This design was run with modified .lib files in place of the original ASAP7 PDK's. Gate delays, capacitances and power were changed (see the excerpt below), so these are not the results of the original ASAP7. The PDK's .lef, .gds and wire RC files are unchanged.

<file path="config.mk">
export PLATFORM = asap7
export DESIGN_NAME = vend_controller
export DESIGN_NICKNAME = d
export VERILOG_FILES = /design/src/rtl/vend_pkg.sv /design/src/rtl/vend_change_unit.sv /design/src/rtl/vend_controller.sv
export SDC_FILE = /design/constraint.sdc
export NUM_CORES = 1
export LEC_CHECK = 0
export BUFFER_PORTS_ARGS = -buffer_cell BUFx2_ASAP7_75t_R
export CAP_MARGIN = 0
export CORE_UTILIZATION = 49
export CORNER = TC
export CTS_CLUSTER_SIZE = 10
export DETAILED_ROUTE_END_ITERATION = 8
export GPL_TIMING_DRIVEN = 0
export PLACE_DENSITY = 0.71
export SETUP_SLACK_MARGIN = 5.0
export SLEW_MARGIN = 20
export SYNTH_ARGS = -nofsm -noshare
export SYNTH_HDL_FRONTEND = slang
export SYNTH_HIERARCHICAL = 1
export SYNTH_MINIMUM_KEEP_SIZE = 0
export SYNTH_SLANG_ARGS = --single-unit
export TC_NLDM_LIB_FILES = /design/modified/asap7sc7p5t_AO_RVT_TT_nldm_211120.lib /design/modified/asap7sc7p5t_INVBUF_RVT_TT_nldm_220122.lib /design/modified/asap7sc7p5t_OA_RVT_TT_nldm_211120.lib /design/modified/asap7sc7p5t_SIMPLE_RVT_TT_nldm_211120.lib /design/modified/asap7sc7p5t_SEQ_RVT_TT_nldm_220123.lib
</file>
<file path="constraint.sdc">
# times in ps, capacitances in fF
create_clock -name clock -period 420 [get_ports clock]
set_input_delay 21 -clock clock [delete_from_list [all_inputs] [get_ports clock]]
set_output_delay 21 -clock clock [all_outputs]
set_load 5 [all_outputs]
</file>
<file path="src/rtl/vend_pkg.sv">
// vend_pkg: shared state encoding, coin values and item prices for the vending controller.
package vend_pkg;
    typedef enum logic [2:0] {S_IDLE, S_COLLECT, S_DISPENSE, S_CHANGE, S_REFUND} state_t;
    localparam logic [5:0] COIN5_VAL  = 6'd5;
    localparam logic [5:0] COIN10_VAL = 6'd10;
    localparam logic [5:0] PRICE0 = 6'd15;
    localparam logic [5:0] PRICE1 = 6'd20;
    localparam logic [5:0] PRICE2 = 6'd25;
    localparam logic [5:0] PRICE3 = 6'd30;
    function automatic logic [5:0] price_of(input logic [1:0] item);
        return item == 2'd0 ? PRICE0 : item == 2'd1 ? PRICE1 : item == 2'd2 ? PRICE2 : PRICE3;
    endfunction
endpackage

</file>
<file path="src/rtl/vend_change_unit.sv">
// vend_change_unit: serialises an amount into back-to-back change5 pulses, done on the last one.
module vend_change_unit
    import vend_pkg::*;
(
    input  logic       clock,
    input  logic       reset,
    input  logic       load,
    input  logic [5:0] amount,
    output logic       change5,
    output logic       done
);
    logic [5:0] rem;
    always_ff @(posedge clock) begin
        if (reset) begin
            rem     <= 6'd0;
            change5 <= 1'b0;
        end else if (load) begin
            rem     <= amount - COIN5_VAL;
            change5 <= 1'b1;
        end else begin
            rem     <= rem != 6'd0 ? rem - COIN5_VAL : rem;
            change5 <= rem != 6'd0;
        end
    end
    assign done = change5 && rem == 6'd0;
endmodule

</file>
<file path="src/rtl/vend_controller.sv">
// vend_controller: four-item coin vending FSM with stock tracking and change/refund.
// Define VEND_TIMEOUT_EN to auto-refund after TIMEOUT_CYCLES coinless cycles in COLLECT.
module vend_controller
    import vend_pkg::*;
#(
    parameter logic [3:0] STOCK_INIT     = 4'd9,
    parameter logic [7:0] TIMEOUT_CYCLES = 8'd255
) (
    input  logic       clock,
    input  logic       reset,
    input  logic [1:0] sel,
    input  logic       coin5,
    input  logic       coin10,
    input  logic       cancel,
    input  logic       restock,
    output logic       dispense,
    output logic [1:0] item_out,
    output logic       change5,
    output logic       coin_reject,
    output logic       busy,
    output logic [5:0] credit,
    output logic [3:0] sold_out
);
    state_t     state, state_n;
    logic [3:0] stock   [4];
    logic [3:0] stock_n [4];
    logic       coin_any, accept, tmo, chg_load, chg_done;
    logic [5:0] coin_val, sum, remain, credit_n, price_n;
    logic [1:0] item_n;
    assign coin_any = coin5 | coin10;
`ifdef VEND_TIMEOUT_EN
    logic [7:0] tcnt;
    assign tmo = state == S_COLLECT && !coin_any && tcnt == TIMEOUT_CYCLES - 8'd1;
    always_ff @(posedge clock)
        tcnt <= (reset || state != S_COLLECT || coin_any || tmo) ? 8'd0 : tcnt + 8'd1;
`else
    assign tmo = 1'b0;
`endif
    // item_out doubles as the latched selection, so it is valid throughout DISPENSE
    always_comb begin
        coin_val = coin10 ? COIN10_VAL : COIN5_VAL;
        accept   = coin_any && !(coin5 && coin10) &&
                   ((state == S_IDLE && !sold_out[sel]) || (state == S_COLLECT && !cancel));
        item_n   = (state == S_IDLE && accept) ? sel : item_out;
        price_n  = price_of(item_n);
        sum      = (state == S_IDLE ? 6'd0 : credit) + coin_val;
        remain   = credit - price_of(item_out);
        case (state)
            S_IDLE, S_COLLECT: state_n = (state == S_COLLECT && (cancel || tmo)) ? S_REFUND :
                                         accept ? (sum >= price_n ? S_DISPENSE : S_COLLECT) : state;
            S_DISPENSE:        state_n = remain != 6'd0 ? S_CHANGE : S_IDLE;
            default:           state_n = chg_done ? S_IDLE : state;
        endcase
        credit_n = accept ? sum : state == S_DISPENSE ? remain :
                   (state == S_CHANGE || state == S_REFUND) ? credit - COIN5_VAL : credit;
        chg_load = (state == S_DISPENSE && remain != 6'd0) || (state == S_COLLECT && state_n == S_REFUND);
        for (int i = 0; i < 4; i++)
            stock_n[i] = restock ? STOCK_INIT :
                         (state == S_DISPENSE && item_out == 2'(i) && stock[i] != 4'd0) ? stock[i] - 4'd1 : stock[i];
    end
    always_ff @(posedge clock) begin
        if (reset) begin
            state       <= S_IDLE;
            credit      <= 6'd0;
            item_out    <= 2'd0;
            dispense    <= 1'b0;
            busy        <= 1'b0;
            coin_reject <= 1'b0;
            sold_out    <= 4'd0;
            stock       <= '{default: STOCK_INIT};
        end else begin
            state       <= state_n;
            credit      <= credit_n;
            item_out    <= item_n;
            dispense    <= state_n == S_DISPENSE;
            busy        <= state_n == S_DISPENSE || state_n == S_CHANGE || state_n == S_REFUND;
            coin_reject <= coin_any && !accept;
            stock       <= stock_n;
            for (int i = 0; i < 4; i++)
                sold_out[i] <= stock_n[i] == 4'd0;
        end
    end
    vend_change_unit u_change (
        .clock   (clock),
        .reset   (reset),
        .load    (chg_load),
        .amount  (state == S_DISPENSE ? remain : credit),
        .change5 (change5),
        .done    (chg_done)
    );
endmodule

</file>
<file path="asap7_excerpts/config.mk">
# Excerpt of asap7/config.mk
# The design's config.mk overrides what is set with ?=.
export DONT_USE_CELLS          = *x1p*_ASAP7* *xp*_ASAP7*
export DONT_USE_CELLS          += SDF* ICG*
export IO_PLACER_H             ?= M4
export IO_PLACER_V             ?= M5
export PLACE_DENSITY ?= 0.60
export MIN_ROUTING_LAYER       ?= M2
export MIN_CLK_ROUTING_LAYER   ?= M4
export MAX_ROUTING_LAYER       ?= M7
</file>
<file path="asap7_excerpts/tech.lef">
# Excerpt of asap7/lef/asap7_tech_1x_201209.lef
LAYER M2
  TYPE ROUTING ;
  DIRECTION HORIZONTAL ;
  WIDTH 0.018 ;
  PITCH 0.045 0.036 ;
END M2
LAYER M3
  TYPE ROUTING ;
  DIRECTION VERTICAL ;
  PITCH 0.036 ;
  WIDTH 0.018 ;
END M3
LAYER M4
  TYPE ROUTING ;
  DIRECTION HORIZONTAL ;
  PITCH 0.048 ;
  WIDTH 0.024 ;
END M4
LAYER M5
  TYPE ROUTING ;
  DIRECTION VERTICAL ;
  PITCH 0.048 ;
  WIDTH 0.024 ;
END M5
LAYER M6
  TYPE ROUTING ;
  DIRECTION HORIZONTAL ;
  PITCH 0.064 ;
  WIDTH 0.032 ;
END M6
LAYER M7
  TYPE ROUTING ;
  DIRECTION VERTICAL ;
  PITCH 0.064 ;
  WIDTH 0.032 ;
  TYPE ROUTING ;
  DIRECTION VERTICAL ;
END M7
# Excerpt of asap7/lef/asap7sc7p5t_28_R_1x_220121a.lef
SITE asap7sc7p5t
  CLASS CORE ;
  SIZE 0.054 BY 0.270 ;
END asap7sc7p5t
</file>
<file path="asap7_excerpts/setRC.tcl">
# Excerpt of asap7/setRC.tcl
# kohm/um and fF/um, for estimates until the routed wires are extracted.
set_layer_rc -layer M2 -resistance 4.62311E-02 -capacitance 1.84542E-01
set_layer_rc -layer M3 -resistance 3.63251E-02 -capacitance 1.53955E-01
set_layer_rc -layer M4 -resistance 2.03083E-02 -capacitance 1.89434E-01
set_layer_rc -layer M5 -resistance 1.93005E-02 -capacitance 1.71593E-01
set_layer_rc -layer M6 -resistance 1.18619E-02 -capacitance 1.76146E-01
set_layer_rc -layer M7 -resistance 1.25311E-02 -capacitance 1.47030E-01
set_wire_rc -signal -resistance 3.23151E-02 -capacitance 1.73323E-01
set_wire_rc -clock -resistance 5.13971E-02 -capacitance 1.44549E-01
</file>
<file path="asap7_excerpts/modified/cells.lib">
/* modified .lib (not the original values) */
/* An excerpt, not the whole library; the values are the modified ones that the flow read. Cells:
   for some kinds of gate, the type with the most total area after synthesis. It also covers part of
   the worst setup path after layout. Some of that path's arcs have their delay table, with only the
   index points near the path's slews and loads. Where several tables fit an arc's edges, the
   slowest sets its delay; tables that set no delay on this path are left out. Further tables are
   examples, with their first few index points only. Units and nominal conditions, the same in each
   file, are given once. Other cells, attributes and tables are omitted. */
/* /design/modified/asap7sc7p5t_AO_RVT_TT_nldm_211120.lib (modified) */
library (asap7sc7p5t_AO_RVT_TT_nldm_211120) {
  delay_model : table_lookup;
  capacitive_load_unit (1,ff);
  leakage_power_unit : "1pW";
  time_unit : "1ps";
  voltage_unit : "1V";
  nom_voltage : 0.7;
  lu_table_template (delay_template_7x7_x1) {
    variable_1 : input_net_transition;
    variable_2 : total_output_net_capacitance;
  }
  cell (AO21x1_ASAP7_75t_R) {
    area : 0.08748;
    leakage_power () {
      value : 80.0798;
    }
    pin (Y) {
      direction : output;
      function : "(A1 * A2) + (B)";
    }
    pin (A1) {
      direction : input;
      capacitance : 0.43926;
      rise_capacitance : 0.43926;
      fall_capacitance : 0.432508;
    }
    pin (A2) {
      direction : input;
      capacitance : 0.450316;
      rise_capacitance : 0.450316;
      fall_capacitance : 0.449992;
    }
    pin (B) {
      direction : input;
      capacitance : 0.450882;
      rise_capacitance : 0.445963;
      fall_capacitance : 0.450882;
    }
  }
  cell (AOI21x1_ASAP7_75t_R) {
    area : 0.11664;
    pin (Y) {
      direction : output;
      function : "(!A1 * !B) + (!A2 * !B)";
      timing () {
        related_pin : "A1";
        timing_sense : negative_unate;
        timing_type : combinational;
        cell_fall (delay_template_7x7_x1) {
          index_1 ("5, 10, 20");
          index_2 ("1.44, 2.88, 5.76");
          values ( \
            "9.52117, 13.4231, 21.1593", \
            "10.9785, 14.906, 22.6385", \
            "13.9837, 18.0674, 25.7238" \
          );
        }
      }
    }
    pin (A1) {
      direction : input;
      capacitance : 0.878891;
      rise_capacitance : 0.868076;
      fall_capacitance : 0.878891;
    }
    pin (A2) {
      direction : input;
      capacitance : 0.760998;
      rise_capacitance : 0.760998;
      fall_capacitance : 0.760347;
    }
    pin (B) {
      direction : input;
      capacitance : 0.896152;
      rise_capacitance : 0.896152;
      fall_capacitance : 0.894596;
    }
  }
}
/* /design/modified/asap7sc7p5t_INVBUF_RVT_TT_nldm_220122.lib (modified) */
library (asap7sc7p5t_INVBUF_RVT_TT_nldm_211120) {
  lu_table_template (delay_template_7x7_x1) {
    variable_1 : input_net_transition;
    variable_2 : total_output_net_capacitance;
  }
  cell (BUFx2_ASAP7_75t_R) {
    area : 0.0729;
    leakage_power () {
      value : 85.9484;
    }
    pin (Y) {
      direction : output;
      function : "A";
    }
    pin (A) {
      direction : input;
      capacitance : 0.45948;
      rise_capacitance : 0.45948;
      fall_capacitance : 0.459438;
    }
  }
  cell (BUFx3_ASAP7_75t_R) {
    area : 0.08748;
    pin (Y) {
      direction : output;
      function : "A";
      timing () {
        related_pin : "A";
        timing_sense : positive_unate;
        timing_type : combinational;
        cell_rise (delay_template_7x7_x1) {
          index_1 ("10, 20");
          index_2 ("2.88, 5.76, 11.52");
          values ( \
            "14.0422, 17.0797, 22.7568", \
            "16.3948, 19.4119, 25.0281" \
          );
        }
      }
    }
    pin (A) {
      direction : input;
      capacitance : 0.541447;
      rise_capacitance : 0.541447;
      fall_capacitance : 0.541427;
    }
  }
  cell (INVx1_ASAP7_75t_R) {
    area : 0.04374;
    leakage_power () {
      value : 22.5099;
    }
    pin (Y) {
      direction : output;
      function : "!A";
      timing () {
        related_pin : "A";
        timing_sense : negative_unate;
        timing_type : combinational;
        cell_rise (delay_template_7x7_x1) {
          index_1 ("20, 40");
          index_2 ("0.72, 1.44, 2.88");
          values ( \
            "10.6657, 14.0471, 19.4714", \
            "14.4347, 19.0427, 25.9772" \
          );
        }
      }
    }
    pin (A) {
      direction : input;
      capacitance : 0.613729;
      rise_capacitance : 0.613729;
      fall_capacitance : 0.613451;
    }
  }
}
/* /design/modified/asap7sc7p5t_OA_RVT_TT_nldm_211120.lib (modified) */
library (asap7sc7p5t_OA_RVT_TT_nldm_211120) {
  lu_table_template (delay_template_7x7_x1) {
    variable_1 : input_net_transition;
    variable_2 : total_output_net_capacitance;
  }
  power_lut_template (power_template_7x7_x1) {
    variable_1 : input_transition_time;
    variable_2 : total_output_net_capacitance;
  }
  cell (OA211x2_ASAP7_75t_R) {
    area : 0.11664;
    leakage_power () {
      value : 117.25;
    }
    pin (Y) {
      direction : output;
      function : "(A1 * B * C) + (A2 * B * C)";
      timing () {
        related_pin : "B";
        timing_sense : positive_unate;
        timing_type : combinational;
        when : "(A1 * A2 * C)";
        cell_fall (delay_template_7x7_x1) {
          index_1 ("5, 10");
          index_2 ("1.44, 2.88");
          values ( \
            "32.6337, 36.3622", \
            "34.2569, 38.0166" \
          );
        }
      }
      internal_power () {
        related_pin : "C";
        when : "(!A1 * A2 * B)";
        rise_power (power_template_7x7_x1) {
          index_1 ("5, 10");
          index_2 ("1.44, 2.88, 5.76");
          values ( \
            "0.155083, 0.160177, 0.166686", \
            "0.153459, 0.158668, 0.165623" \
          );
        }
      }
    }
    pin (A1) {
      direction : input;
      capacitance : 0.444164;
      rise_capacitance : 0.439642;
      fall_capacitance : 0.444164;
    }
    pin (A2) {
      direction : input;
      capacitance : 0.470386;
      rise_capacitance : 0.470152;
      fall_capacitance : 0.470386;
    }
    pin (B) {
      direction : input;
      capacitance : 0.358369;
      rise_capacitance : 0.358369;
      fall_capacitance : 0.35267;
    }
    pin (C) {
      direction : input;
      capacitance : 0.368053;
      rise_capacitance : 0.368053;
      fall_capacitance : 0.360229;
    }
  }
}
/* /design/modified/asap7sc7p5t_SIMPLE_RVT_TT_nldm_211120.lib (modified) */
library (asap7sc7p5t_SIMPLE_RVT_TT_nldm_211120) {
  lu_table_template (delay_template_7x7_x1) {
    variable_1 : input_net_transition;
    variable_2 : total_output_net_capacitance;
  }
  power_lut_template (power_template_7x7_x1) {
    variable_1 : input_transition_time;
    variable_2 : total_output_net_capacitance;
  }
  cell (AND2x2_ASAP7_75t_R) {
    area : 0.08748;
    leakage_power () {
      value : 73.3951;
    }
    pin (Y) {
      direction : output;
      function : "(A * B)";
    }
    pin (A) {
      direction : input;
      capacitance : 0.521992;
      rise_capacitance : 0.521992;
      fall_capacitance : 0.507711;
    }
    pin (B) {
      direction : input;
      capacitance : 0.568428;
      rise_capacitance : 0.568107;
      fall_capacitance : 0.568428;
    }
  }
  cell (AND5x1_ASAP7_75t_R) {
    area : 0.11664;
    pin (Y) {
      direction : output;
      function : "(A * B * C * D * E)";
      timing () {
        related_pin : "C";
        timing_sense : positive_unate;
        timing_type : combinational;
        cell_rise (delay_template_7x7_x1) {
          index_1 ("5, 10");
          index_2 ("5.76, 11.52");
          values ( \
            "61.3875, 85.8581", \
            "62.556, 87.0375" \
          );
        }
      }
    }
    pin (A) {
      direction : input;
      capacitance : 0.55669;
      rise_capacitance : 0.554626;
      fall_capacitance : 0.55669;
    }
    pin (B) {
      direction : input;
      capacitance : 0.505075;
      rise_capacitance : 0.505075;
      fall_capacitance : 0.493538;
    }
    pin (C) {
      direction : input;
      capacitance : 0.504073;
      rise_capacitance : 0.504073;
      fall_capacitance : 0.491277;
    }
    pin (D) {
      direction : input;
      capacitance : 0.505627;
      rise_capacitance : 0.505627;
      fall_capacitance : 0.491688;
    }
    pin (E) {
      direction : input;
      capacitance : 0.545426;
      rise_capacitance : 0.545426;
      fall_capacitance : 0.530404;
    }
  }
  cell (FAx1_ASAP7_75t_R) {
    area : 0.20412;
    leakage_power () {
      value : 118.826;
    }
    pin (CON) {
      direction : output;
      function : "(!A * !B) + (!A * !CI) + (!B * !CI)";
      timing () {
        related_pin : "CI";
        timing_sense : negative_unate;
        timing_type : combinational;
        when : "(A * !B)";
        cell_fall (delay_template_7x7_x1) {
          index_1 ("10, 20");
          index_2 ("0.72, 1.44, 2.88");
          values ( \
            "14.3607, 18.2617, 25.9023", \
            "17.1856, 21.1112, 28.838" \
          );
        }
      }
    }
    pin (SN) {
      direction : output;
      function : "(A * B * !CI) + (A * !B * CI) + (!A * B * CI) + (!A * !B * !CI)";
    }
    pin (A) {
      direction : input;
      capacitance : 1.75388;
      rise_capacitance : 1.75036;
      fall_capacitance : 1.75388;
    }
    pin (B) {
      direction : input;
      capacitance : 1.91684;
      rise_capacitance : 1.91603;
      fall_capacitance : 1.91684;
    }
    pin (CI) {
      direction : input;
      capacitance : 1.43468;
      rise_capacitance : 1.43261;
      fall_capacitance : 1.43468;
    }
  }
  cell (NAND2x1_ASAP7_75t_R) {
    area : 0.08748;
    leakage_power () {
      value : 58.3907;
    }
    pin (Y) {
      direction : output;
      function : "(!A) + (!B)";
      timing () {
        related_pin : "A";
        timing_sense : negative_unate;
        timing_type : combinational;
        cell_rise (delay_template_7x7_x1) {
          index_1 ("5, 10, 20");
          index_2 ("0.72, 1.44");
          values ( \
            "9.02808, 11.6069", \
            "10.5205, 13.184", \
            "13.7031, 16.3164" \
          );
        }
      }
      internal_power () {
        related_pin : "B";
        rise_power (power_template_7x7_x1) {
          index_1 ("5, 10, 20");
          index_2 ("0.72, 1.44");
          values ( \
            "0.124093, 0.129029", \
            "0.119211, 0.123078", \
            "0.114381, 0.117324" \
          );
        }
      }
    }
    pin (A) {
      direction : input;
      capacitance : 0.871361;
      rise_capacitance : 0.871361;
      fall_capacitance : 0.839494;
    }
    pin (B) {
      direction : input;
      capacitance : 0.871491;
      rise_capacitance : 0.870182;
      fall_capacitance : 0.871491;
    }
  }
  cell (NOR2x1_ASAP7_75t_R) {
    area : 0.08748;
    leakage_power () {
      value : 45.1345;
    }
    pin (Y) {
      direction : output;
      function : "(!A * !B)";
      timing () {
        related_pin : "A";
        timing_sense : negative_unate;
        timing_type : combinational;
        cell_rise (delay_template_7x7_x1) {
          index_1 ("5, 10, 20");
          index_2 ("0.72, 1.44, 2.88");
          values ( \
            "6.36236, 8.28569, 12.0747", \
            "7.39311, 9.33163, 13.1403", \
            "9.02966, 11.1867, 15.0158" \
          );
        }
      }
    }
    pin (A) {
      direction : input;
      capacitance : 0.831129;
      rise_capacitance : 0.799907;
      fall_capacitance : 0.831129;
    }
    pin (B) {
      direction : input;
      capacitance : 0.844259;
      rise_capacitance : 0.844259;
      fall_capacitance : 0.842209;
    }
  }
  cell (OR3x1_ASAP7_75t_R) {
    area : 0.08748;
    leakage_power () {
      value : 51.369;
    }
    pin (Y) {
      direction : output;
      function : "(A) + (B) + (C)";
      timing () {
        related_pin : "A";
        timing_sense : positive_unate;
        timing_type : combinational;
        cell_rise (delay_template_7x7_x1) {
          index_1 ("5, 10, 20");
          index_2 ("0.72, 1.44");
          values ( \
            "8.64806, 10.6372", \
            "9.73726, 11.7227", \
            "11.606, 13.5962" \
          );
        }
      }
    }
    pin (A) {
      direction : input;
      capacitance : 0.490952;
      rise_capacitance : 0.490952;
      fall_capacitance : 0.489212;
    }
    pin (B) {
      direction : input;
      capacitance : 0.459041;
      rise_capacitance : 0.449647;
      fall_capacitance : 0.459041;
    }
    pin (C) {
      direction : input;
      capacitance : 0.459279;
      rise_capacitance : 0.449008;
      fall_capacitance : 0.459279;
    }
  }
  cell (XNOR2x2_ASAP7_75t_R) {
    area : 0.16038;
    leakage_power () {
      value : 99.3455;
    }
    pin (Y) {
      direction : output;
      function : "(A * B) + (!A * !B)";
      timing () {
        related_pin : "A";
        timing_sense : negative_unate;
        timing_type : combinational;
        when : "!B";
        cell_rise (delay_template_7x7_x1) {
          index_1 ("10, 20, 40");
          index_2 ("1.44, 2.88");
          values ( \
            "20.2849, 22.5021", \
            "21.9826, 24.1974", \
            "24.7266, 26.9479" \
          );
        }
      }
    }
    pin (A) {
      direction : input;
      capacitance : 0.719765;
      rise_capacitance : 0.716611;
      fall_capacitance : 0.719765;
    }
    pin (B) {
      direction : input;
      capacitance : 0.695858;
      rise_capacitance : 0.695858;
      fall_capacitance : 0.61847;
    }
  }
}
/* /design/modified/asap7sc7p5t_SEQ_RVT_TT_nldm_220123.lib (modified) */
library (asap7sc7p5t_SEQ_RVT_TT_nldm_220123) {
  lu_table_template (delay_template_7x7) {
    variable_1 : input_net_transition;
    variable_2 : total_output_net_capacitance;
  }
  power_lut_template (passive_power_template_7x1) {
    variable_1 : input_transition_time;
  }
  cell (DFFHQNx1_ASAP7_75t_R) {
    area : 0.2916;
    leakage_power () {
      value : 144.734;
    }
    pin (QN) {
      direction : output;
      function : "IQN";
      timing () {
        related_pin : "CLK";
        timing_sense : non_unate;
        timing_type : rising_edge;
        cell_rise (delay_template_7x7) {
          index_1 ("20, 40");
          index_2 ("0.72, 1.44");
          values ( \
            "53.9444, 59.0194", \
            "59.5612, 64.6385" \
          );
        }
      }
    }
    pin (CLK) {
      direction : input;
      capacitance : 0.34181;
      rise_capacitance : 0.341616;
      fall_capacitance : 0.34181;
      internal_power () {
        when : "(!D * !QN)";
        fall_power (passive_power_template_7x1) {
          index_1 ("5, 10, 20");
          values ( \
            "0.4935, 0.490548, 0.485475" \
          );
        }
      }
    }
    pin (D) {
      direction : input;
      capacitance : 0.402352;
      rise_capacitance : 0.402352;
      fall_capacitance : 0.400108;
    }
    ff (IQN,IQNN) {
      clocked_on : "CLK";
      next_state : "!D";
    }
  }
}
</file>
Results with the modified .lib:
# == Word-level counts from Yosys, hierarchy flattened ==
# Index checks and enable logic that the tools add are counted.
# word_totals
register_bits,41
in_bits,8
# op_classes
n_addsub,9
n_reduce_logical,45
n_eq_ne,12
muxes,32
bitwise_logic,1
n_lt_le_gt_ge,2
# ops
cell,n
$mux W4,11
$mux W6,7
$logic_and A1 B1 Y1,19
$sub A6 B3 Y6 const B,3
$logic_not A4 Y1,4
$reduce_bool A4 Y1,4
$sub A4 B1 Y4 const B,4
$mux W3,5
$eq A3 B2 Y1 const B,4
$reduce_bool A6 Y1,2
$mux W5,2
$add A6 B4 Y6,1
$eq A2 B2 Y1 const B,3
$eq A3 B3 Y1 const B,2
$ge A6 B5 Y1,1
$logic_not A6 Y1,1
$mux W2,3
$pmux W3 S2,1
$sub A6 B5 Y6,1
$logic_or A1 B1 Y1,5
$eq A2 B1 Y1 const B,2
$logic_not A1 Y1,4
$logic_not A2 Y1,2
$eq A3 B1 Y1 const B,1
8 further kinds,9

# == Depth between registers and ports, before layout ==
# logic_depth
depth_word,21
depth_mapped,17
ltp_nobuf,14

# == By module ==
# The synthesis kept the hierarchy.
# by_module_without_submodules
mod,area_each_um2,instances,cells_each
vend_controller,36.581,1,300
vend_change_unit,6.357,1,49

# == Worst setup path after synthesis ==
# OpenSTA, ideal clock, no wires.
# synth_timing
kind,register to register
from,register credit[0]
to,register u_change.rem[5]
slack_ps,-54.4
setup_ps,20.9
path_stages_with_launch,17
required_time_ps,399.1
arrival_ps,453.5
cell_sequence,DFFHQNx1 -> BUFx2 -> AND2x2 -> FAx1 -> FAx1 -> INVx1 -> FAx1 -> FAx1 -> INVx1 -> AND5x1 -> AOI21x1 -> AO21x1 -> BUFx2 -> OA211x2 -> AOI21x1 -> AO31x2 -> AND3x1
# synth_between
elab_chain_cells,11
elab_cells_between_ends,18
classes_between,add/sub (3); order compare (1); eq/ne (1); mux (8); reduce/logical (5)
# synth_rtl
element,line_no,text
start: declaration,vend_controller.sv:21,"output logic [5:0] credit,"
start signal: assignment,vend_controller.sv:73,credit <= credit_n;
$mux W6,vend_controller.sv:46,sum = (state == S_IDLE ? 6'd0 : credit) + coin_val;
$add A6 B4 Y6,vend_controller.sv:46,
$ge A6 B5 Y1,vend_controller.sv:50,accept ? (sum >= price_n ? S_DISPENSE : S_COLLECT) : state;
$mux W2,vend_controller.sv:50,
$mux W3,vend_controller.sv:50,
$mux W3,vend_controller.sv:49,"S_IDLE, S_COLLECT: state_n = (state == S_COLLECT && (cancel || tmo)) ? S_REFUND :"
$pmux W3 S2,vend_controller.sv:48,case (state)
$eq A3 B3 Y1,vend_controller.sv:56,chg_load = (state == S_DISPENSE && remain != 6'd0) || (state == S_COLLECT && state_n == S_REFUND);
$logic_and A1 B1 Y1,vend_controller.sv:56,
$logic_or A1 B1 Y1 (*),vend_controller.sv:56,
net chg_load,vend_controller.sv:27,"logic coin_any, accept, tmo, chg_load, chg_done;"
$mux W6 / $reduce_bool A2 Y1 (equally long branches),n/a,
end signal: assignment,vend_change_unit.sv:18,rem <= amount - COIN5_VAL;
end signal: assignment,vend_change_unit.sv:21,rem <= rem != 6'd0 ? rem - COIN5_VAL : rem;
end: declaration,vend_change_unit.sv:12,logic [5:0] rem;
# The timed path passes the listed nets; every way through them passes the cells marked *.
# A chain may end at the register's enable or synchronous reset.

# == Worst setup path after layout ==
# layout_timing
from,register item_out[0]
to,register u_change.rem[3]
# layout_between
elab_chain_cells,14
elab_cells_between_ends,29
classes_between,add/sub (2); order compare (1); eq/ne (5); mux (14); reduce/logical (7)
# layout_rtl
element,line_no,text
start: declaration,vend_controller.sv:17,"output logic [1:0] item_out,"
start signal: assignment,vend_controller.sv:74,item_out <= item_n;
$mux W2,vend_controller.sv:44,item_n = (state == S_IDLE && accept) ? sel : item_out;
$eq A2 B2 Y1,vend_pkg.sv:11,return item == 2'd0 ? PRICE0 : item == 2'd1 ? PRICE1 : item == 2'd2 ? PRICE2 : PRICE3;
$mux W3,vend_pkg.sv:11,
$mux W4,vend_pkg.sv:11,
$mux W5,vend_pkg.sv:11,
$ge A6 B5 Y1,vend_controller.sv:50,
$mux W2,vend_controller.sv:50,
$mux W3,vend_controller.sv:50,
$mux W3,vend_controller.sv:49,
$pmux W3 S2,vend_controller.sv:48,
$eq A3 B3 Y1,vend_controller.sv:56,
$logic_and A1 B1 Y1,vend_controller.sv:56,
$logic_or A1 B1 Y1 (*),vend_controller.sv:56,
net chg_load,vend_controller.sv:27,
$mux W6 / $reduce_bool A2 Y1 (equally long branches),n/a,
# Marks and branches as above.

# == The excerpt's cells in the synthesized netlist ==
# synth_cell_usage
cell,n,total_area_um2
DFFHQNx1,41,11.956
OA211x2,20,2.333
NAND2x1,26,2.274
XNOR2x2,14,2.245
AND2x2,24,2.100
AO21x1,23,2.012
INVx1,37,1.618
NOR2x1,16,1.400
BUFx2,19,1.385
FAx1,5,1.021
AOI21x1,8,0.933
OR3x1,7,0.612
AND5x1,3,0.350
BUFx3,1,0.087
types not in the excerpt (26),105,12.612
total,349,42.938

# == Worst setup path after layout, arc by arc ==
# Extracted parasitics: loads include the wires, and delays are computed at the effective capacitance, not at the whole load.
# layout_path_start
kind,register to register
launch_clk_at_ps,36.8
# layout_path_arcs
cell,arc,edges,wire_delay_in_ps,in_slew_ps,output_load_fF,cell_delay_ps,out_arrival_ps
DFFHQNx1,CLK->QN,rise->rise,0.0,25.8,0.61,54.8,91.5
BUFx3,A->Y,rise->rise,0.0,17.1,3.78,16.5,108.1
XNOR2x2,A->Y,rise->fall,0.4,11.5,2.84,26.3,134.8
FAx1,B->CON,fall->rise,0.2,11.4,1.90,29.1,164.1
FAx1,A->CON,rise->fall,0.1,49.8,0.74,22.2,186.4
INVx1,A->Y,fall->rise,0.1,25.7,1.65,16.3,202.7
FAx1,CI->CON,rise->fall,0.1,19.5,1.57,21.6,224.5
FAx1,CI->CON,fall->rise,0.1,32.9,1.37,29.7,254.3
FAx1,CON->SN,rise->fall,0.0,42.1,0.63,16.3,270.6
BUFx3,A->Y,fall->fall,0.0,26.2,1.91,17.7,288.3
INVx2,A->Y,fall->rise,0.2,6.9,0.66,5.2,293.7
AND5x1,C->Y,rise->rise,0.0,4.6,0.90,40.6,334.3
AOI21x1,A1->Y,rise->fall,0.0,19.2,2.05,15.4,349.8
AO21x1,B->Y,fall->fall,0.3,18.8,0.62,22.5,372.5
BUFx3,A->Y,fall->fall,0.0,8.6,2.65,14.2,386.7
OA211x2,B->Y,fall->fall,0.2,7.8,1.51,33.7,420.6
AO21x1,B->Y,fall->fall,0.1,14.5,2.19,27.1,447.8
XNOR2x2,A->Y,fall->rise,0.3,18.9,0.73,20.7,468.8
AND2x2,B->Y,rise->rise,0.1,6.5,0.44,18.1,486.9
# layout_capture
arrival_ps,487.0
required_time_ps,445.7
slack_ps,-41.3

Results with the modified .lib:
==> out/results.tsv <==
metric	value	unit
Main synth FF type	DFFHQNx1	
Clock Sinks	41	
FF-to-FF path depth	17	
fraction of registers with async set/reset	0	%
fin crit period	461	ps
DR WL/cell	1.70	µm
Routed WL	790	µm
failing checks	negative setup slack	
fin area	49.2	µm²
final HPWL from detailed placement	601	µm
drt pass-1 iters	4	
final worst slack	-41.3	ps
die area	129	µm²
Critical Path End Type	flop	
status	finished with violations	
share of layout cells above drive strength 1	44.1	%
nets@finish	409	
Place WS	-68.9	ps
Routed Antenna Nets	0	
Area after DPL	46.7	µm²
Yosys reg bits	41	
post-synth top area share	27.8	%
core area	85.3	µm²
P_leak	27.4	nW
XOR/XNOR Fraction of Synth Area	7.10	%
Setup Viol. Count Final	7	
period utilization	110	%
startpoint types	flop	
PD cells	14300	nW/µm²
vias in the first global route	2942	
Hold Vio Cnt, Final	0	
H-tree depth	2	
WHS Path Cells	4	
CTS root buf	BUFx2	
Slew Limit Fails	0	
adder-cell share of the synthesized area	2.38	%
pin count of the biggest net entering global routing	14	
Synth area leader	DFFHQNx1	
Antenna diodes	0	
complex-gate fraction of the synthesized area	26.2	%
via count	3089	
TritonCTS buffer count	5	
Clock Latency Late Sink	37	ps
CTS tree	done	
first-pass GRT wire length	1.31	mm
detailed-route DRC error count	0	
most frequent cells after synthesis	DFFHQNx1, INVx1, NAND2x1	
Syn Nets	362	
main combinational cell family by area after synthesis	simple AND/OR/NAND/NOR gates	
Crit path largest cell delay	55	ps
Synth cell types	40	
Congestion Overflow GR	0	
Die Height	11.4	µm
final worst clock skew	4.26	ps
most frequent cell after synthesis	DFFHQNx1	
sequential fraction of the synthesis area	27.8	%
Buf/Inv on CP	5	
Max Cap Viol	0	
Hold Crit Class	primary input to flop	
f_max	2170	MHz
mean post-synth cell area	0.123	µm²
initial core utilization	50.4	%
largest cells by area after synthesis	DFFHQNx1, OA211x2, NAND2x1	
Mapped Area	42.9	µm²
Crit path required time	446	ps
YS warnings	33	
Overall Global Routing Usage	7.97	%
Cells after Synth	349	
number of port buffers	23	
Worst-path clk slew	26	ps
I/O pin total	24	
CP top delay family	adder cells	
Max IR drop VDD	4.05	mV
worst path cell trace	BUFx3 -> XNOR2x2 -> FAx1 -> FAx1 -> INVx1 -> FAx1 -> FAx1 -> BUFx3 -> INVx2 -> AND5x1 -> AOI21x1 -> AO21x1 -> BUFx3 -> OA211x2 -> AO21x1 -> XNOR2x2 -> AND2x2	
average vias per placed instance	6.64	
GPL Wtd Cong	0.593	
Max-Slew Margin vs Limit	81.1	%
Stages on worst setup path	17	
Max Buffers Root-to-Sink	2	
row count	34	
Simple-Gate Fraction of Synth Area	26.8	%
Horiz. Die Dim	11.4	µm
crit path DAT	487	ps
Slew @ Worst Pin	60.4	ps
Crit-path slowest cell	DFFHQNx1	
P&R area growth vs syn	14.6	%
Setup CP Type	flop to flop	
cell mode on critical path	FAx1	
peak fanout along the critical path	4	
fillers	457	
RSZ-0062 raised after global routing	true	
1st-iter DRT viols	63	
[placed cells by master (no fill, tap or decap), types with 3 or more instances in the layout]
| cell type | n |
|---|---|
| AND4x1 | 4 |
| AND2x2 | 22 |
| AND4x2 | 3 |
| OA211x2 | 20 |
| OR4x1 | 5 |
| BUFx6f | 7 |
| OR3x1 | 7 |
| DFFHQNx1 | 41 |
| AND3x1 | 23 |
| FAx1 | 5 |
| INVx1 | 35 |
| INVx3 | 3 |
| AOI21x1 | 8 |
| OR2x2 | 5 |
| OA21x2 | 12 |
| OAI21x1 | 16 |
| AND5x1 | 3 |
| XOR2x2 | 5 |
| BUFx3 | 19 |
| AO21x1 | 23 |
| AOI211x1 | 3 |
| NAND2x1 | 26 |
| INVx2 | 5 |
| NOR2x1 | 16 |
| XNOR2x2 | 14 |
| BUFx2 | 44 |
[power by group]
part           total [mW]  internal (mW)  leakage, nW  switching (mW)
registers           0.155          0.138         5.71          0.0175
clock network      0.0450         0.0125        0.325          0.0324
logic               0.503          0.239         21.3           0.265
total               0.704          0.389         27.4           0.315
[worst register-to-register path: stages (launching register included)]
cell and delay, ps:
DFFHQNx1 55, BUFx3 17, XNOR2x2 27, FAx1 29
FAx1 22, INVx1 16, FAx1 22, FAx1 46
BUFx3 18, INVx2 5, AND5x1 41, AOI21x1 15
AO21x1 23, BUFx3 14, OA211x2 34, AO21x1 27
XNOR2x2 21, AND2x2 18
[through the flow]
stage | instances | utilization [%] | setup TNS (ps) | hold WS [ps] | total power [mW]
finish | 465 | 57.7 | -216 | 8.20 | 0.704
global route | 465 | 57.7 | -344 | 7.31 | 0.734
CTS | 465 | 57.8 | -253 | 6.66 | 0.706
global placement | 440 | 54.8 | -370 | 33.4 | 0.620
detailed placement | 440 | 54.8 | -397 | 33.6 | 0.622
floorplan | 349 | - | -218 | 17.9 | 0.567
[registers in the layout, indices dropped and copies added (netlist names)]
register	flops
sold_out	4
state	3
dispense	1
u_change/rem	6
stock	16
u_change/change5	1
busy	1
item_out	2
credit	6
coin_reject	1
[kinds of logic after synthesis]
kind of cell,Yosys count
compound gates,95
flops,41
simple gates,122
buf+inv,67
fa+ha+maj,5
xor+xnor,19
[metal layers]
metal	up-vias	GRT usage (%)	wire length (µm)
M7	-	0	0
M6	0	0	0
M5	0	1.62	17
M4	19	2.62	62
M3	145	17.0	405
M2	1662	17.3	304
M1	1263	-	-
[timing repair]
item                                    in CTS  in global routing
endpoints found under the hold margin        1                  0
hold buffers                                 1                  0
endpoints found under the setup margin       8                  8
pin swaps                                   12                  8
gates resized for setup                     14                  0
setup buffers                               16                  1
[cell type report]
cell class	count	area, µm²	share of cell area [%]
plain buffers	24	2.30	4.68
clock buffers	6	0.437	0.889
clock inverters	2	0.146	0.296
inverters	42	1.98	4.03
multi-input cells	241	27.0	54.8
flip-flops and latches	41	12.0	24.3
well taps	68	1.98	4.03
repair buffers	41	3.41	6.94
[worst paths after layout]
| kind | end | startpoint | slack [ps] |
|---|---|---|---|
| setup / recovery | u_change/rem[3]$_SDFFE_PP0P_ | item_out[0]$_SDFF_PP0_ | -41 |
| hold / removal | state[2]$_SDFF_PP0_ | cancel | 8 |
| setup reg to reg | u_change/rem[3]$_SDFFE_PP0P_ | item_out[0]$_SDFF_PP0_ | -41 |
| hold reg to reg | stock[15]$_SDFF_PP1_ | stock[15]$_SDFF_PP1_ | 52 |
Power figures use the tool's default switching activity.
